### config.mk
export PLATFORM = ihp-sg13g2
export DESIGN_NAME = matrix_input_parser
export DESIGN_NICKNAME = d
export VERILOG_FILES = /design/src/rtl/matrix_calc_pkg.sv /design/src/rtl/timeout_counter.sv /design/src/rtl/matrix_input_parser.sv
export SDC_FILE = /design/constraint.sdc
export NUM_CORES = 1
export LEC_CHECK = 0
export ABC_AREA = 1
export BUFFER_PORTS_ARGS = -buffer_cell sg13g2_buf_2
export CELL_PAD_IN_SITES_DETAIL_PLACEMENT = 1
export CELL_PAD_IN_SITES_GLOBAL_PLACEMENT = 2
export CORE_MARGIN = 18
export CORE_UTILIZATION = 35
export DETAILED_ROUTE_END_ITERATION = 8
export PLACE_DENSITY_LB_ADDON = 0.08
export REMOVE_ABC_BUFFERS = 1
export SLEW_MARGIN = 5
export SYNTH_ARGS = -nofsm -noshare
export SYNTH_HDL_FRONTEND = slang
export SYNTH_HIERARCHICAL = 1
export SYNTH_SLANG_ARGS = --single-unit
### constraint.sdc
create_clock -name clk -period 1.6 [get_ports clk]
set_clock_uncertainty 0.15 [all_clocks]
set_input_delay 0.08 -clock clk [delete_from_list [all_inputs] [get_ports clk]]
set_output_delay 0.08 -clock clk [all_outputs]
set_load 0.01 [all_outputs]
### src/rtl/matrix_calc_pkg.sv
// Shared definitions for the matrix calculator: parser FSM states and default
// matrix geometry.
package matrix_calc_pkg;

  localparam int unsigned MAX_DIM_DEFAULT    = 5;
  localparam int unsigned ELEM_WIDTH_DEFAULT = 8;
  localparam int unsigned DIM_W              = 3;

  typedef enum logic [2:0] {
    IDLE,
    GET_M,
    GET_N,
    GET_DATA,
    PAD,
    DONE,
    ERR
  } state_t;

  // States in which the inter-byte timer is running.
  function automatic logic timer_active(state_t s);
    return (s == GET_M) || (s == GET_N) || (s == GET_DATA);
  endfunction

endpackage

### src/rtl/timeout_counter.sv
// Inter-byte timeout counter: counts while enabled, saturates at CYCLES-1 and
// flags expiry there; clear has priority.
module timeout_counter #(
  parameter int unsigned CYCLES = 1000
) (
  input  logic clk,
  input  logic rst,
  input  logic clear,
  input  logic enable,
  output logic expired
);

  localparam int unsigned      CW   = (CYCLES > 1) ? $clog2(CYCLES) : 1;
  localparam logic [CW-1:0]    LAST = CW'(CYCLES - 1);

  logic [CW-1:0] count;

  always_ff @(posedge clk or negedge rst) begin
    if (!rst) begin
      count <= '0;
    end else if (clear) begin
      count <= '0;
    end else if (enable && (count != LAST)) begin
      count <= count + 1'b1;
    end
  end

  assign expired = enable && (count == LAST);

endmodule

### src/rtl/matrix_input_parser.sv
// Parses a UART byte stream (m, n, then m*n elements) into row-major element
// writes, zero-padding the frame on inter-byte timeout before committing.
module matrix_input_parser
  import matrix_calc_pkg::*;
#(
  parameter int unsigned MAX_DIM         = MAX_DIM_DEFAULT,
  parameter int unsigned ELEM_WIDTH      = ELEM_WIDTH_DEFAULT,
  parameter int unsigned TIMEOUT_DEFAULT = 10,
  parameter int unsigned CLK_FREQ        = 100_000_000,
  parameter int unsigned TIMEOUT_CYCLES  = TIMEOUT_DEFAULT * CLK_FREQ
) (
  input  logic                  clk,
  input  logic                  rst,
  input  logic                  start,
  input  logic                  rx_valid,
  input  logic [7:0]            rx_data,
  output logic                  wr_en,
  output logic [DIM_W-1:0]      wr_row,
  output logic [DIM_W-1:0]      wr_col,
  output logic [ELEM_WIDTH-1:0] wr_data,
  output logic                  commit,
  output logic [DIM_W-1:0]      m_out,
  output logic [DIM_W-1:0]      n_out,
  output logic                  busy,
  output logic                  done,
  output logic                  error
);

  localparam int unsigned CNT_W     = $clog2(MAX_DIM * MAX_DIM + 1);
  localparam logic [7:0]  MAX_DIM_B = 8'(MAX_DIM);

  state_t                state, state_d;
  logic [DIM_W-1:0]      m, m_d, n, n_d, row, row_d, col, col_d;
  logic [CNT_W-1:0]      cnt, cnt_d, total;
  logic                  wr_en_d, commit_d;
  logic [DIM_W-1:0]      wr_row_d, wr_col_d, m_out_d, n_out_d;
  logic [ELEM_WIDTH-1:0] wr_data_d, wval;
  logic                  do_wr, do_restart, bad_dim, timeout;

  assign total   = CNT_W'(m) * CNT_W'(n);
  assign bad_dim = (rx_data == 8'd0) || (rx_data > MAX_DIM_B);

  assign busy  = timer_active(state) || (state == PAD);
  assign done  = (state == DONE);
  assign error = (state == ERR);

  timeout_counter #(.CYCLES(TIMEOUT_CYCLES)) u_timer (
    .clk     (clk),
    .rst     (rst),
    .clear   (!timer_active(state) || rx_valid),
    .enable  (timer_active(state)),
    .expired (timeout)
  );

  always_ff @(posedge clk or negedge rst) begin
    if (!rst) begin
      state <= IDLE;
    end else begin
      state <= state_d;
    end
  end

  always_ff @(posedge clk or negedge rst) begin
    if (!rst) begin
      m       <= '0;
      n       <= '0;
      row     <= '0;
      col     <= '0;
      cnt     <= '0;
      wr_en   <= 1'b0;
      wr_row  <= '0;
      wr_col  <= '0;
      wr_data <= '0;
      commit  <= 1'b0;
      m_out   <= '0;
      n_out   <= '0;
    end else begin
      m       <= m_d;
      n       <= n_d;
      row     <= row_d;
      col     <= col_d;
      cnt     <= cnt_d;
      wr_en   <= wr_en_d;
      wr_row  <= wr_row_d;
      wr_col  <= wr_col_d;
      wr_data <= wr_data_d;
      commit  <= commit_d;
      m_out   <= m_out_d;
      n_out   <= n_out_d;
    end
  end

  // Element writes (from RX or padding) and restarts share one update path
  // below the case so both sources advance the row/col/count identically.
  always_comb begin
    state_d    = state;
    m_d        = m;
    n_d        = n;
    row_d      = row;
    col_d      = col;
    cnt_d      = cnt;
    wr_en_d    = 1'b0;
    wr_row_d   = wr_row;
    wr_col_d   = wr_col;
    wr_data_d  = wr_data;
    commit_d   = 1'b0;
    m_out_d    = m_out;
    n_out_d    = n_out;
    do_wr      = 1'b0;
    do_restart = 1'b0;
    wval       = '0;

    case (state)
      IDLE, DONE, ERR: begin
        if (start) do_restart = 1'b1;
      end
      GET_M, GET_N: begin
        if (rx_valid) begin
          if (bad_dim) begin
            state_d = ERR;
          end else if (state == GET_M) begin
            m_d     = rx_data[DIM_W-1:0];
            state_d = GET_N;
          end else begin
            n_d     = rx_data[DIM_W-1:0];
            state_d = GET_DATA;
          end
        end else if (timeout) begin
          state_d = ERR;
        end
      end
      GET_DATA, PAD: begin
        if (cnt == total) begin
          commit_d = 1'b1;
          m_out_d  = m;
          n_out_d  = n;
          state_d  = DONE;
        end else if (state == PAD) begin
          do_wr = 1'b1;
        end else if (rx_valid) begin
          do_wr = 1'b1;
          wval  = rx_data[ELEM_WIDTH-1:0];
        end else if (timeout) begin
          state_d = PAD;
        end
      end
      default: state_d = IDLE;
    endcase

    if (do_restart) begin
      state_d = GET_M;
      row_d   = '0;
      col_d   = '0;
      cnt_d   = '0;
    end

    if (do_wr) begin
      wr_en_d   = 1'b1;
      wr_row_d  = row;
      wr_col_d  = col;
      wr_data_d = wval;
      cnt_d     = cnt + 1'b1;
      if (col == n - 1'b1) begin
        col_d = '0;
        row_d = row + 1'b1;
      end else begin
        col_d = col + 1'b1;
      end
    end
  end

endmodule
# Word-level counts from Yosys, hierarchy flattened
# Index checks and enable logic that the tools add are counted.
[classes]
mux = 33
n_addsub = 5
eq_ne = 15
reduce_logical = 19
bitwise_logic = 2
mul = 1
n_lt_le_gt_ge = 1
[ops]
columns = ["cell", "count"]
rows = [
  ["30-bit 2-to-1 mux", 2],
  ["3-bit 2-to-1 mux", 14],
  ["8-bit 2-to-1 mux", 4],
  ["30-bit by 1-bit adder with 30-bit output (second input constant)", 1],
  ["30-bit equality test (second input constant)", 1],
  ["30-bit != test (second input constant)", 1],
  ["4-bit != test (second input constant)", 4],
  ["1-bit 2-to-1 mux", 10],
  ["5-bit 2-to-1 mux", 2],
  ["3-bit equality test (second input constant)", 3],
  ["3-bit case mux with 3 select lines", 1],
  ["8-bit by 3-bit > comparator with 1-bit output (second input constant)", 1],
  ["8-bit logical NOT", 1],
  ["4-bit AND reduction", 2],
  ["3-bit by 1-bit adder with 3-bit output (second input constant)", 2],
  ["3-bit by 2-bit equality test with 1-bit output (second input constant)", 2],
  ["5-bit by 1-bit adder with 5-bit output (second input constant)", 1],
  ["5-bit equality test", 1],
  ["1-bit logical OR", 5],
  ["3-bit by 3-bit multiplier with 5-bit output", 1],
  ["5-bit AND reduction", 1],
  ["2-bit nonzero test", 2],
  ["2-bit OR reduction", 2],
  ["3-bit by 1-bit equality test with 1-bit output (second input constant)", 1],
  ["other kinds (9)", 11],
]
[word_totals]
register_bits = 72
in_bits = 12
elab_cells = 90
out_inout_bits = 25

# Longest topological paths before layout
# Gate-level depths: netlist of the first run.
[depth]
ltp_word = 10
depth_mapped = 16
ltp_nobuf = 16

# Hierarchy
# The synthesis of the first run kept the hierarchy.
[by_module_without_submodules]
columns = ["module", "instances", "seq_area_each_um2", "cells_each", "area_per_inst_um2"]
rows = [
  ["matrix_input_parser", 1, 2057.5, 285, 4106.0],
  ["timeout_counter", 1, 1469.7, 206, 2968.4],
]

# Least setup slack after synthesis of the first run
# OpenSTA, ideal clock, no wires.
[synth_path]
path_type = "register -> register"
start = "register n[2]"
end = "register m_out[0]"
period_less_slack_ns = 1.522
setup_ns = 0.122
path_buffers = 1
stages_incl_launch_ff = 13
setup_slack_ns = 0.078
t_arrival_ns = 1.250
required_ns = 1.328
path_cell_list = "dfrbpq_1 > nand2_2 > xor2_1 > xnor2_1 > nand2_2 > nand2_1 > nand2_1 > nand2_1 > nand3_1 > nor2_2 > buf_8 > nor2_1 > a21oi_1"
[synth_between]
elab_chain_len = 3
[synth_lines]
columns = ["element", "line_no", "text"]
rows = [
  ["start: declaration", "matrix_input_parser.sv:33", "logic [DIM_W-1:0] m, m_d, n, n_d, row, row_d, col, col_d;"],
  ["start signal: assignment", "matrix_input_parser.sv:79", "n <= n_d;"],
  ["3-bit by 3-bit multiplier with 5-bit output", "matrix_input_parser.sv:40", "assign total = CNT_W'(m) * CNT_W'(n);"],
  ["5-bit equality test", "matrix_input_parser.sv:133", "if (cnt == total) begin"],
  ["2-bit AND reduction (no line)", "-", ""],
  ["end signal: assignment", "matrix_input_parser.sv:88", "m_out <= m_out_d;"],
  ["end: declaration", "matrix_input_parser.sv:22", "output logic [DIM_W-1:0] m_out,"],
]
# No other way between the ends.
# A chain may end at the register's enable or synchronous reset.

# Worst setup path after layout of the first run
[layout_path]
start = "register m[0]"
end = "register wr_row[1]"
[layout_between]
elab_chain_len = 4
[layout_lines]
columns = ["element", "line_no", "text"]
rows = [
  ["start: declaration", "matrix_input_parser.sv:33", ""],
  ["start signal: assignment", "matrix_input_parser.sv:78", "m <= m_d;"],
  ["3-bit by 3-bit multiplier with 5-bit output", "matrix_input_parser.sv:40", ""],
  ["5-bit equality test", "matrix_input_parser.sv:133", ""],
  ["1-bit 2-to-1 mux", "matrix_input_parser.sv:133", ""],
  ["1-bit 2-to-1 mux", "matrix_input_parser.sv:113", "case (state)"],
  ["end signal: assignment", "matrix_input_parser.sv:84", "wr_row <= wr_row_d;"],
  ["end: declaration", "matrix_input_parser.sv:18", "output logic [DIM_W-1:0] wr_row,"],
]
# No other way between the ends.

==> impl_metrics.tcl, run 1 <==
set metrics [dict create \
    status "finished with violations" \
    violations "fanout limit, setup timing" \
    layout-drive-gt1-share 0.244 \
    finalWorstSetupSlack_ns -0.0663 \
    ys_types 30 \
    top_layer "Metal4" \
    period_needed_ns 1.67 \
    worst_pin_slew_ns 0.231 \
    cts_made_buffers 17 \
    synth_top_area_frac 0.499 \
    dr_wl_metal3_mm 7.01 \
    fp-row-count 37 \
    ys.flop_type "dfrbpq_1" \
    hpwl_mm 11.2 \
    num_vias 3536 \
    avgViaCountPerCell 5.50 \
    start_util 0.357 \
    die_h_um 178 \
    cts_buffer_depth 2 \
    root_buffer "buf_8" \
    hold_violations 0 \
    layout_commonest_cell "nand2_1" \
    routedWlPerCell_um 23.4 \
    report.final.slew_viol_count 0 \
    critPathLaunchType "register" \
    antenna_found_initial 0 \
    diodes 0 \
    total_power_w 0.00727 \
    critPathCaptureType "register" \
    tap_cells 0 \
    setup_viol 34 \
    yosys_warnings 4 \
    cts_tree "built" \
    port_buffers 36 \
    first_pass_iters 4 \
    syn_area_per_cell_um2 14.4 \
    top_register "u_timer/count" \
    metal4_length_um 101 \
    rsz0062_at_grt "true" \
    worstPathArrival_ns 1.68 \
    drv_fanout 1 \
    htreeDepth 4 \
    synth_area_leaders "dfrbpq_1 50%, nand2_1 11%, inv_1 5.2%" \
    hold_path.class "in2async" \
    cp_max_fo 8 \
    clkSlewWorstSetupHoldPaths_ns 0.03 \
    place_area_um2 7850 \
    grtUsageTotal 0.0664 \
    required_ns 1.61 \
    ys_ff_latch 72 \
    design_area_um2 9270 \
    max-slew-margin-rel 0.908 \
    coreArea_um2 19800 \
    dieArea_um2 31700 \
    layout_common_cells "98 x nand2_1, 72 x inv_1, 71 x buf_1" \
    max_freq_mhz 600 \
    grt_max_degree 17 \
    wl_metal2_mm 7.94 \
    ant_nets 0 \
    fill_cells 1403 \
    pin_count 37 \
    grt_pass1_vias 3884 \
    drtIter0Drc 131 \
    largest_register_ffs 30 \
    wirelength_mm 15.0 \
    maxCapViolations 0 \
    gp_congestion 0.530 \
    cts.sinks 72 \
    yosys.area.top_type "dfrbpq_1" \
    synthCells 491 \
    nets 649 \
    syn-cell-area_um2 7070 \
    power_leakage_nw 657 \
    synth-seq-area-share 0.499 \
    drc 0 \
    die-width_um 178 \
    top_regs "u_timer/count x30, wr_data x8, cnt x5" \
    grt_first_pass_wirelength_mm 23.9 \
    vdd_drop_max_mv 12.5 \
    power.density_nw_per_um2 785 \
    worstSetupPathType "reg2reg" \
    synthToLayoutAreaGrowth_pct 31.0 \
    overflow 0 \
    fin_setup_tns_ns -1.14 \
    clock_latency_ns 0.29 \
    min_period_over_period 1.04 \
]
==> path summary, 6_finish.rpt <==
check | start | to | slack [ns] | cells past startpoint
min in group clk | start | row[1] | 0.02 | 4
max in group asynchronous | rst | wr_col[2] | 0.99 | 3
max | m[0] | wr_row[1] | -0.07 | 15
min | rst | u_timer/count[27] | 0.003 | 2
max reg2reg | m[0] | wr_row[1] | -0.07 | 15
min reg2reg | u_timer/count[2] | u_timer/count[2] | 0.13 | 1
==> stage by stage <==
stage / std cells / util / setup WS, ns / hold slack (ns)
3_5_place_dp: 575 / 0.396 / -0.152 / 0.113
5_1_grt: 643 / 0.468 / -0.237 / 0.0272
6_report: 643 / 0.468 / -0.0663 / 0.00302
3_3_place_gp: 575 / 0.396 / -0.118 / 0.105
2_1_floorplan: 479 / - / -0.201 / 0.0270
4_1_cts: 616 / 0.450 / -0.0504 / 0.00243
==> layout make-up <==
type | count | area, um^2 | area share
clock buffer | 17 | 749 | 0.0808
clock inverter | 8 | 43.5 | 0.00470
inverter | 71 | 399 | 0.0431
multi-input combinational | 336 | 3170 | 0.342
sequential | 72 | 3550 | 0.383
timing repair buffer | 139 | 1360 | 0.147
==> cells by family (layout without fill, tap and decap cells) <==
group | after synthesis | in the layout | share of synthesized area
XOR/XNOR | 16 | 16 | 0.0328
flip-flops | 72 | 72 | 0.499
buffers and inverters | 83 | 235 | 0.0734
AND/OR/NAND/NOR | 252 | 252 | 0.303
AO/OA/AOI/OAI | 68 | 68 | 0.0923
==> where the power goes <==
part | internal (W) | switching (W)
sequential | 0.00289 | 0.000146
clock | 0.00151 | 0.000647
combinational | 0.000914 | 0.00117
total | 0.00531 | 0.00196
==> worst max-delay path: stages (launching register included) <==
cell,delay (ns)
dfrbpq_2,0.21
nand2_1,0.08
nand2_2,0.06
nand3_1,0.15
nand2_2,0.06
nand2_2,0.07
nand2_1,0.05
nand2_1,0.05
nand2_1,0.05
nand2_2,0.05
nand3_1,0.04
buf_4,0.10
nand3_1,0.12
buf_8,0.12
buf_8,0.08
o21ai_1,0.09
==> cell usage after synthesis (4+ instances only) <==
cell type	instances
nand2_1	108
dfrbpq_1	72
inv_1	68
nand3_1	38
nor2_1	32
o21ai_1	31
a21oi_1	30
nor3_1	18
nand2_2	16
xnor2_1	12
nor2_2	9
nor2b_1	8
nand2b_1	6
a221oi_1	5
buf_2	5
buf_1	4
nand4_1	4
xor2_1	4
==> routing by layer <==
| layer | GRT usage | up-vias |
|---|---|---|
| Metal5 | 0 | - |
| Metal1 | - | 1942 |
| Metal2 | 0.154 | 1579 |
| Metal4 | 0 | 0 |
| Metal3 | 0.115 | 15 |
==> repair_timing <==
| action | 4_1_cts | 5_1_grt |
|---|---|---|
| gates resized for setup | 20 | 35 |
| setup buffers | 8 | 28 |
| hold buffers | 8 | 0 |
| hold endpoints to repair | 14 | 0 |
| endpoints found under the setup margin | 35 | 56 |
| pin swaps | 14 | 21 |
Note: power is estimated with default switching activity, not from simulation.
==> run 2: changes to the inputs <==
--- a/config.mk
+++ b/config.mk
@@ -7,13 +7,15 @@
 export LEC_CHECK = 0
 export ABC_AREA = 1
 export BUFFER_PORTS_ARGS = -buffer_cell sg13g2_buf_2
-export CELL_PAD_IN_SITES_DETAIL_PLACEMENT = 1
-export CELL_PAD_IN_SITES_GLOBAL_PLACEMENT = 2
+export CELL_PAD_IN_SITES_DETAIL_PLACEMENT = 0
+export CELL_PAD_IN_SITES_GLOBAL_PLACEMENT = 1
 export CORE_MARGIN = 18
 export CORE_UTILIZATION = 35
 export DETAILED_ROUTE_END_ITERATION = 8
+export MAX_ROUTING_LAYER = Metal4
 export PLACE_DENSITY_LB_ADDON = 0.08
 export REMOVE_ABC_BUFFERS = 1
+export SETUP_SLACK_MARGIN = 0.2
 export SLEW_MARGIN = 5
 export SYNTH_ARGS = -nofsm -noshare
 export SYNTH_HDL_FRONTEND = slang
==> impl_metrics.tcl, run 2 (synthesis gave the netlist of run 1 again) <==
set metrics [dict create \
    diodes 0 \
    pin_count 37 \
    clockPowerShare 0.284 \
    violations "fanout limit, setup timing" \
    max_freq_mhz 612 \
    finalNonFillerCells 649 \
    design_area_um2 9830 \
    power.density_nw_per_um2 768 \
    drv_fanout 1 \
    cts.sinks 72 \
    antenna_found_initial 0 \
    clock_latency_ns 0.29 \
    synthToLayoutAreaGrowth_pct 38.9 \
    drtIter0Drc 174 \
    layout_common_cells "68 x nand2_1, 64 x inv_1, 62 x buf_1" \
    nets 655 \
    avgViaCountPerCell 5.39 \
    r2r-end "n_out[1]" \
    maxCapViolations 0 \
    first_pass_iters 4 \
    setup_viol 21 \
    wirelength_mm 13.9 \
    cts_buffer_depth 2 \
    port_buffers 36 \
    cts_made_buffers 17 \
    grtUsageTotal 0.0857 \
    cp-endpoint "n_out[1]" \
    clkSlewWorstSetupHoldPaths_ns 0.03 \
    max-slew-margin-rel 0.900 \
    metal4_length_um 322 \
    cts_tree "built" \
    start_util 0.357 \
    place_inst 573 \
    critPathCaptureType "register" \
    place_area_um2 7750 \
    power_leakage_nw 684 \
    largest_register_ffs 30 \
    vdd_drop_max_mv 62.6 \
    dr_wl_metal3_mm 4.99 \
    swShare 0.266 \
    fp-row-count 37 \
    critPathLaunchType "register" \
    min_period_over_period 1.02 \
    period_needed_ns 1.63 \
    r2r_start "n[1]" \
    hpwl_mm 10.2 \
    drc 0 \
    htreeDepth 4 \
    total_switching_power_w 0.00201 \
    coreArea_um2 19800 \
    rsz0062_at_grt "true" \
    status "finished with violations" \
    top_layer "Metal4" \
    ant_nets 0 \
    fill_cells 1185 \
    hold_violations 0 \
    layout-drive-gt1-share 0.364 \
    worst_pin_slew_ns 0.250 \
    reg2reg_slack_ns -0.03 \
    worstSetupPathType "reg2reg" \
    gp_congestion 0.533 \
    pwr-share-comb 0.313 \
    num_vias 3498 \
    die-width_um 178 \
    top_regs "u_timer/count x30, wr_data x8, cnt x5" \
    finalWorstSetupSlack_ns -0.0338 \
    root_buffer "buf_8" \
    layout_commonest_cell "nand2_1" \
    grt_max_degree 17 \
    startpoint "n[1]" \
    dieArea_um2 31700 \
    worstPathArrival_ns 1.65 \
    cp_max_fo 4 \
    grt_pass1_vias 3651 \
    required_ns 1.62 \
    report.final.slew_viol_count 0 \
    ff2ff_path_depth 15 \
    p_int_w 0.00554 \
    grt_first_pass_wirelength_mm 22.4 \
    hold_path.class "reg2reg" \
    tap_cells 0 \
    die_h_um 178 \
    p_seq_frac 0.402 \
    wl_metal2_mm 8.58 \
    overflow 0 \
    top_register "u_timer/count" \
    routedWlPerCell_um 21.4 \
]
-- run 2: cell type report --
class,instances,area (um^2),share of cell area
multi-input cells,336,3400,0.346
clock inverters,8,43.5,0.00443
flip-flops and latches,72,3560,0.362
clock buffers,17,749,0.0763
repair buffers,145,1660,0.169
inverters,71,417,0.0425
-- run 2: how the worst min path moves through the flow --
stage,from,end,slack (ns),cells after the start
5_1_grt,u_timer/count[2],u_timer/count[2],0.15,1
3_5_place_dp,rx_data[3],wr_data[3],0.11,3
2_1_floorplan,rst,cnt[0],0.03,0
3_3_place_gp,rx_data[3],wr_data[3],0.10,3
4_1_cts,u_timer/count[2],u_timer/count[2],0.13,1
6_report,u_timer/count[2],u_timer/count[2],0.13,1
-- run 2: timing repair --
item / CTS / global route
setup buffers: 24 / 16
hold buffers: 11 / 0
gates resized for setup: 93 / 60
pin swaps: 38 / 37
setup endpoints to repair: 65 / 73
endpoints found under the hold margin: 19 / 0
-- run 2: routing by layer --
layer / global-route usage / up-vias
Metal1: - / 1946
Metal2: 0.172 / 1507
Metal3: 0.0847 / 45
Metal4: 0.00115 / 0
Metal5: - / -
-- run 2: power by group through the flow --
stage | sequential (W) | combinational, W | clock, W
floorplan | 0.00306 | 0.000984 | 0
global placement | 0.00303 | 0.00171 | 0
detailed placement | 0.00304 | 0.00171 | 0
CTS | 0.00304 | 0.00209 | 0.00219
global route | 0.00307 | 0.00261 | 0.00228
finish | 0.00304 | 0.00237 | 0.00214
-- run 2: worst max-delay path, cell delays in order (launching register included) --
cell and delay [ns]:
dfrbpq_2 0.21, nand2_2 0.08, buf_1 0.08, nor2_2 0.07
a21oi_2 0.05, xnor2_1 0.10, nand2_2 0.10, nand2_2 0.05
nand2_2 0.05, nand2_2 0.04, nand3_1 0.10, buf_4 0.11
nor2_2 0.10, buf_2 0.14, nor2_2 0.04, a21oi_2 0.05
-- run 2: stage by stage --
step           utilization  setup TNS (ns)  setup WS [ns]  power [W]  hold WS [ns]
5_1_grt              0.496           -4.49         -0.166    0.00797         0.150
2_1_floorplan            -           -5.40         -0.201    0.00404        0.0270
3_3_place_gp         0.392           -1.41        -0.0866    0.00474         0.102
3_5_place_dp         0.392           -2.23         -0.113    0.00475         0.108
6_report             0.496          -0.415        -0.0338    0.00755         0.130
4_1_cts              0.474         -0.0826        -0.0176    0.00732         0.134
==> run 3: changes to the inputs <==
--- a/config.mk
+++ b/config.mk
@@ -7,8 +7,6 @@
 export LEC_CHECK = 0
 export ABC_AREA = 1
 export BUFFER_PORTS_ARGS = -buffer_cell sg13g2_buf_2
-export CELL_PAD_IN_SITES_DETAIL_PLACEMENT = 0
-export CELL_PAD_IN_SITES_GLOBAL_PLACEMENT = 1
 export CORE_MARGIN = 18
 export CORE_UTILIZATION = 35
 export DETAILED_ROUTE_END_ITERATION = 8
==> impl_metrics.tcl, run 3 (synthesis gave the netlist of run 1 again) <==
set metrics [dict create \
    diodes 0 \
    critPathLaunchType "register" \
    hold_path.class "reg2reg" \
    whs_path_depth 1 \
    multiInputGateArea_um2 3310 \
    max_freq_mhz 597 \
    worst_pin_slew_ns 0.248 \
    hold_start "u_timer/count[2]" \
    htreeDepth 4 \
    top_regs "u_timer/count x30, wr_data x8, cnt x5" \
    first_pass_iters 4 \
    r2r_start "n[1]" \
    clkSlewWorstSetupHoldPaths_ns 0.03 \
    reg2reg_slack_ns -0.08 \
    synthToLayoutAreaGrowth_pct 40.7 \
    hold_ws_ns 0.126 \
    place_inst 578 \
    clock_latency_ns 0.29 \
    fp-row-count 37 \
    tap_cells 0 \
    power.density_nw_per_um2 756 \
    power_leakage_nw 682 \
    dp_slack_ns -0.0884 \
    hold_violations 0 \
    cp_max_fo 5 \
    num_vias 3724 \
    r2r-end "m_out[0]" \
    gp_congestion 0.533 \
    nets 683 \
    coreArea_um2 19800 \
    violations "fanout limit, setup timing" \
    largest_register_ffs 30 \
    grtUsageTotal 0.0884 \
    place_area_um2 7810 \
    required_ns 1.62 \
    metal4_length_um 377 \
    report.final.slew_viol_count 0 \
    cts.sinks 72 \
    start_util 0.357 \
    pin_count 37 \
    status "finished with violations" \
    grt_pass1_vias 3780 \
    overflow 0 \
    avgViaCountPerCell 5.50 \
    wirelength_mm 14.5 \
    maxCapViolations 0 \
    finalNonFillerCells 677 \
    drtIter0Drc 180 \
    root_buffer "buf_8" \
    worstSetupPathType "reg2reg" \
    layout_commonest_cell "buf_1" \
    dr_wl_metal3_mm 5.03 \
    vdd_drop_max_mv 31.4 \
    fill_cells 1163 \
    critPathCaptureType "register" \
    ff2ff_path_depth 15 \
    layout-drive-gt1-share 0.309 \
    design_area_um2 9950 \
    dieArea_um2 31700 \
    die-width_um 178 \
    layout_common_cells "89 x buf_1, 77 x nand2_1, 68 x inv_1" \
    hold_end "u_timer/count[2]" \
    die_h_um 178 \
    final-seq-area_um2 3550 \
    top_register "u_timer/count" \
    hpwl_mm 10.1 \
    rsz0062_at_grt "true" \
    min_period_over_period 1.05 \
    worstPathArrival_ns 1.70 \
    grt_first_pass_wirelength_mm 23.2 \
    grt_max_degree 17 \
    max-slew-margin-rel 0.901 \
    finalWorstSetupSlack_ns -0.0755 \
    cts_made_buffers 17 \
    cts_buffer_depth 2 \
    drc 0 \
    period_needed_ns 1.68 \
    fin_setup_tns_ns -1.53 \
    antenna_found_initial 0 \
    cts_tree "built" \
    drv_fanout 1 \
    wl_metal2_mm 9.10 \
    setup_viol 33 \
    routedWlPerCell_um 21.4 \
    port_buffers 36 \
    ant_nets 0 \
]
## run 3: cell count changes in the layout (fill, tap and decap cells not counted), moves of 6 or more
cell,change
a21oi_1,+6
a21oi_2,-6
buf_1,+27
nand2_1,+9
nand2_2,-9
## run 3: routing by layer
layer	global-route usage	part of all wire	vias up
Metal1	-	-	2008
Metal2	0.181	0.63	1652
Metal3	0.0839	0.35	64
Metal4	0.00157	0.026	0
Metal5	-	0	-
## run 3: final cells by class
cell class / instances / share of cell area
clock buffers: 17 / 0.0753
clock inverters: 8 / 0.00437
inverters: 71 / 0.0412
multi-input cells: 336 / 0.333
flip-flops and latches: 72 / 0.356
repair buffers: 173 / 0.190
## run 3: how the worst max path moves through the flow
stage          startpoint           endpoint  slack (ns)  cells after the start
2_1_floorplan    state[1]  u_timer/count[20]       -0.20                      9
3_3_place_gp         n[0]             col[2]       -0.03                     13
3_5_place_dp         n[1]             col[1]       -0.09                     14
4_1_cts              m[1]           n_out[0]       -0.04                     15
5_1_grt              n[2]           state[2]       -0.21                     16
6_report             n[1]           m_out[0]       -0.08                     15
## run 3: metrics by stage
stage	util	power, W
after detailed placement	0.395	0.00475
after floorplan	-	0.00404
after global placement	0.395	0.00474
after CTS	0.481	0.00738
final	0.503	0.00752
after global routing	0.503	0.00791
## run 3: what timing repair did
| action | 4_1_cts | 5_1_grt |
|---|---|---|
| resized for setup | 77 | 52 |
| setup buffers | 43 | 20 |
| pin swaps | 31 | 40 |
| endpoints found under the hold margin | 20 | 0 |
| setup endpoints to repair | 66 | 69 |
| hold buffers | 11 | 0 |
## run 3: where the power goes
part | total (W) | switching, W | internal [W]
clock network | 0.00214 | 0.000635 | 0.00151
logic | 0.00234 | 0.00120 | 0.00114
registers | 0.00304 | 0.000151 | 0.00289
## run 3: worst max-delay path, cell delays in order, from the launching register on
cell	delay, ns
dfrbpq_2	0.20
nand2_2	0.05
buf_1	0.08
nor2_2	0.04
a21oi_2	0.11
xnor2_1	0.13
nand2_2	0.10
nand2_1	0.05
nand2_1	0.06
nand2_2	0.04
nand3_1	0.12
buf_1	0.10
nor2_2	0.11
buf_2	0.13
nor2_1	0.04
a21oi_1	0.06
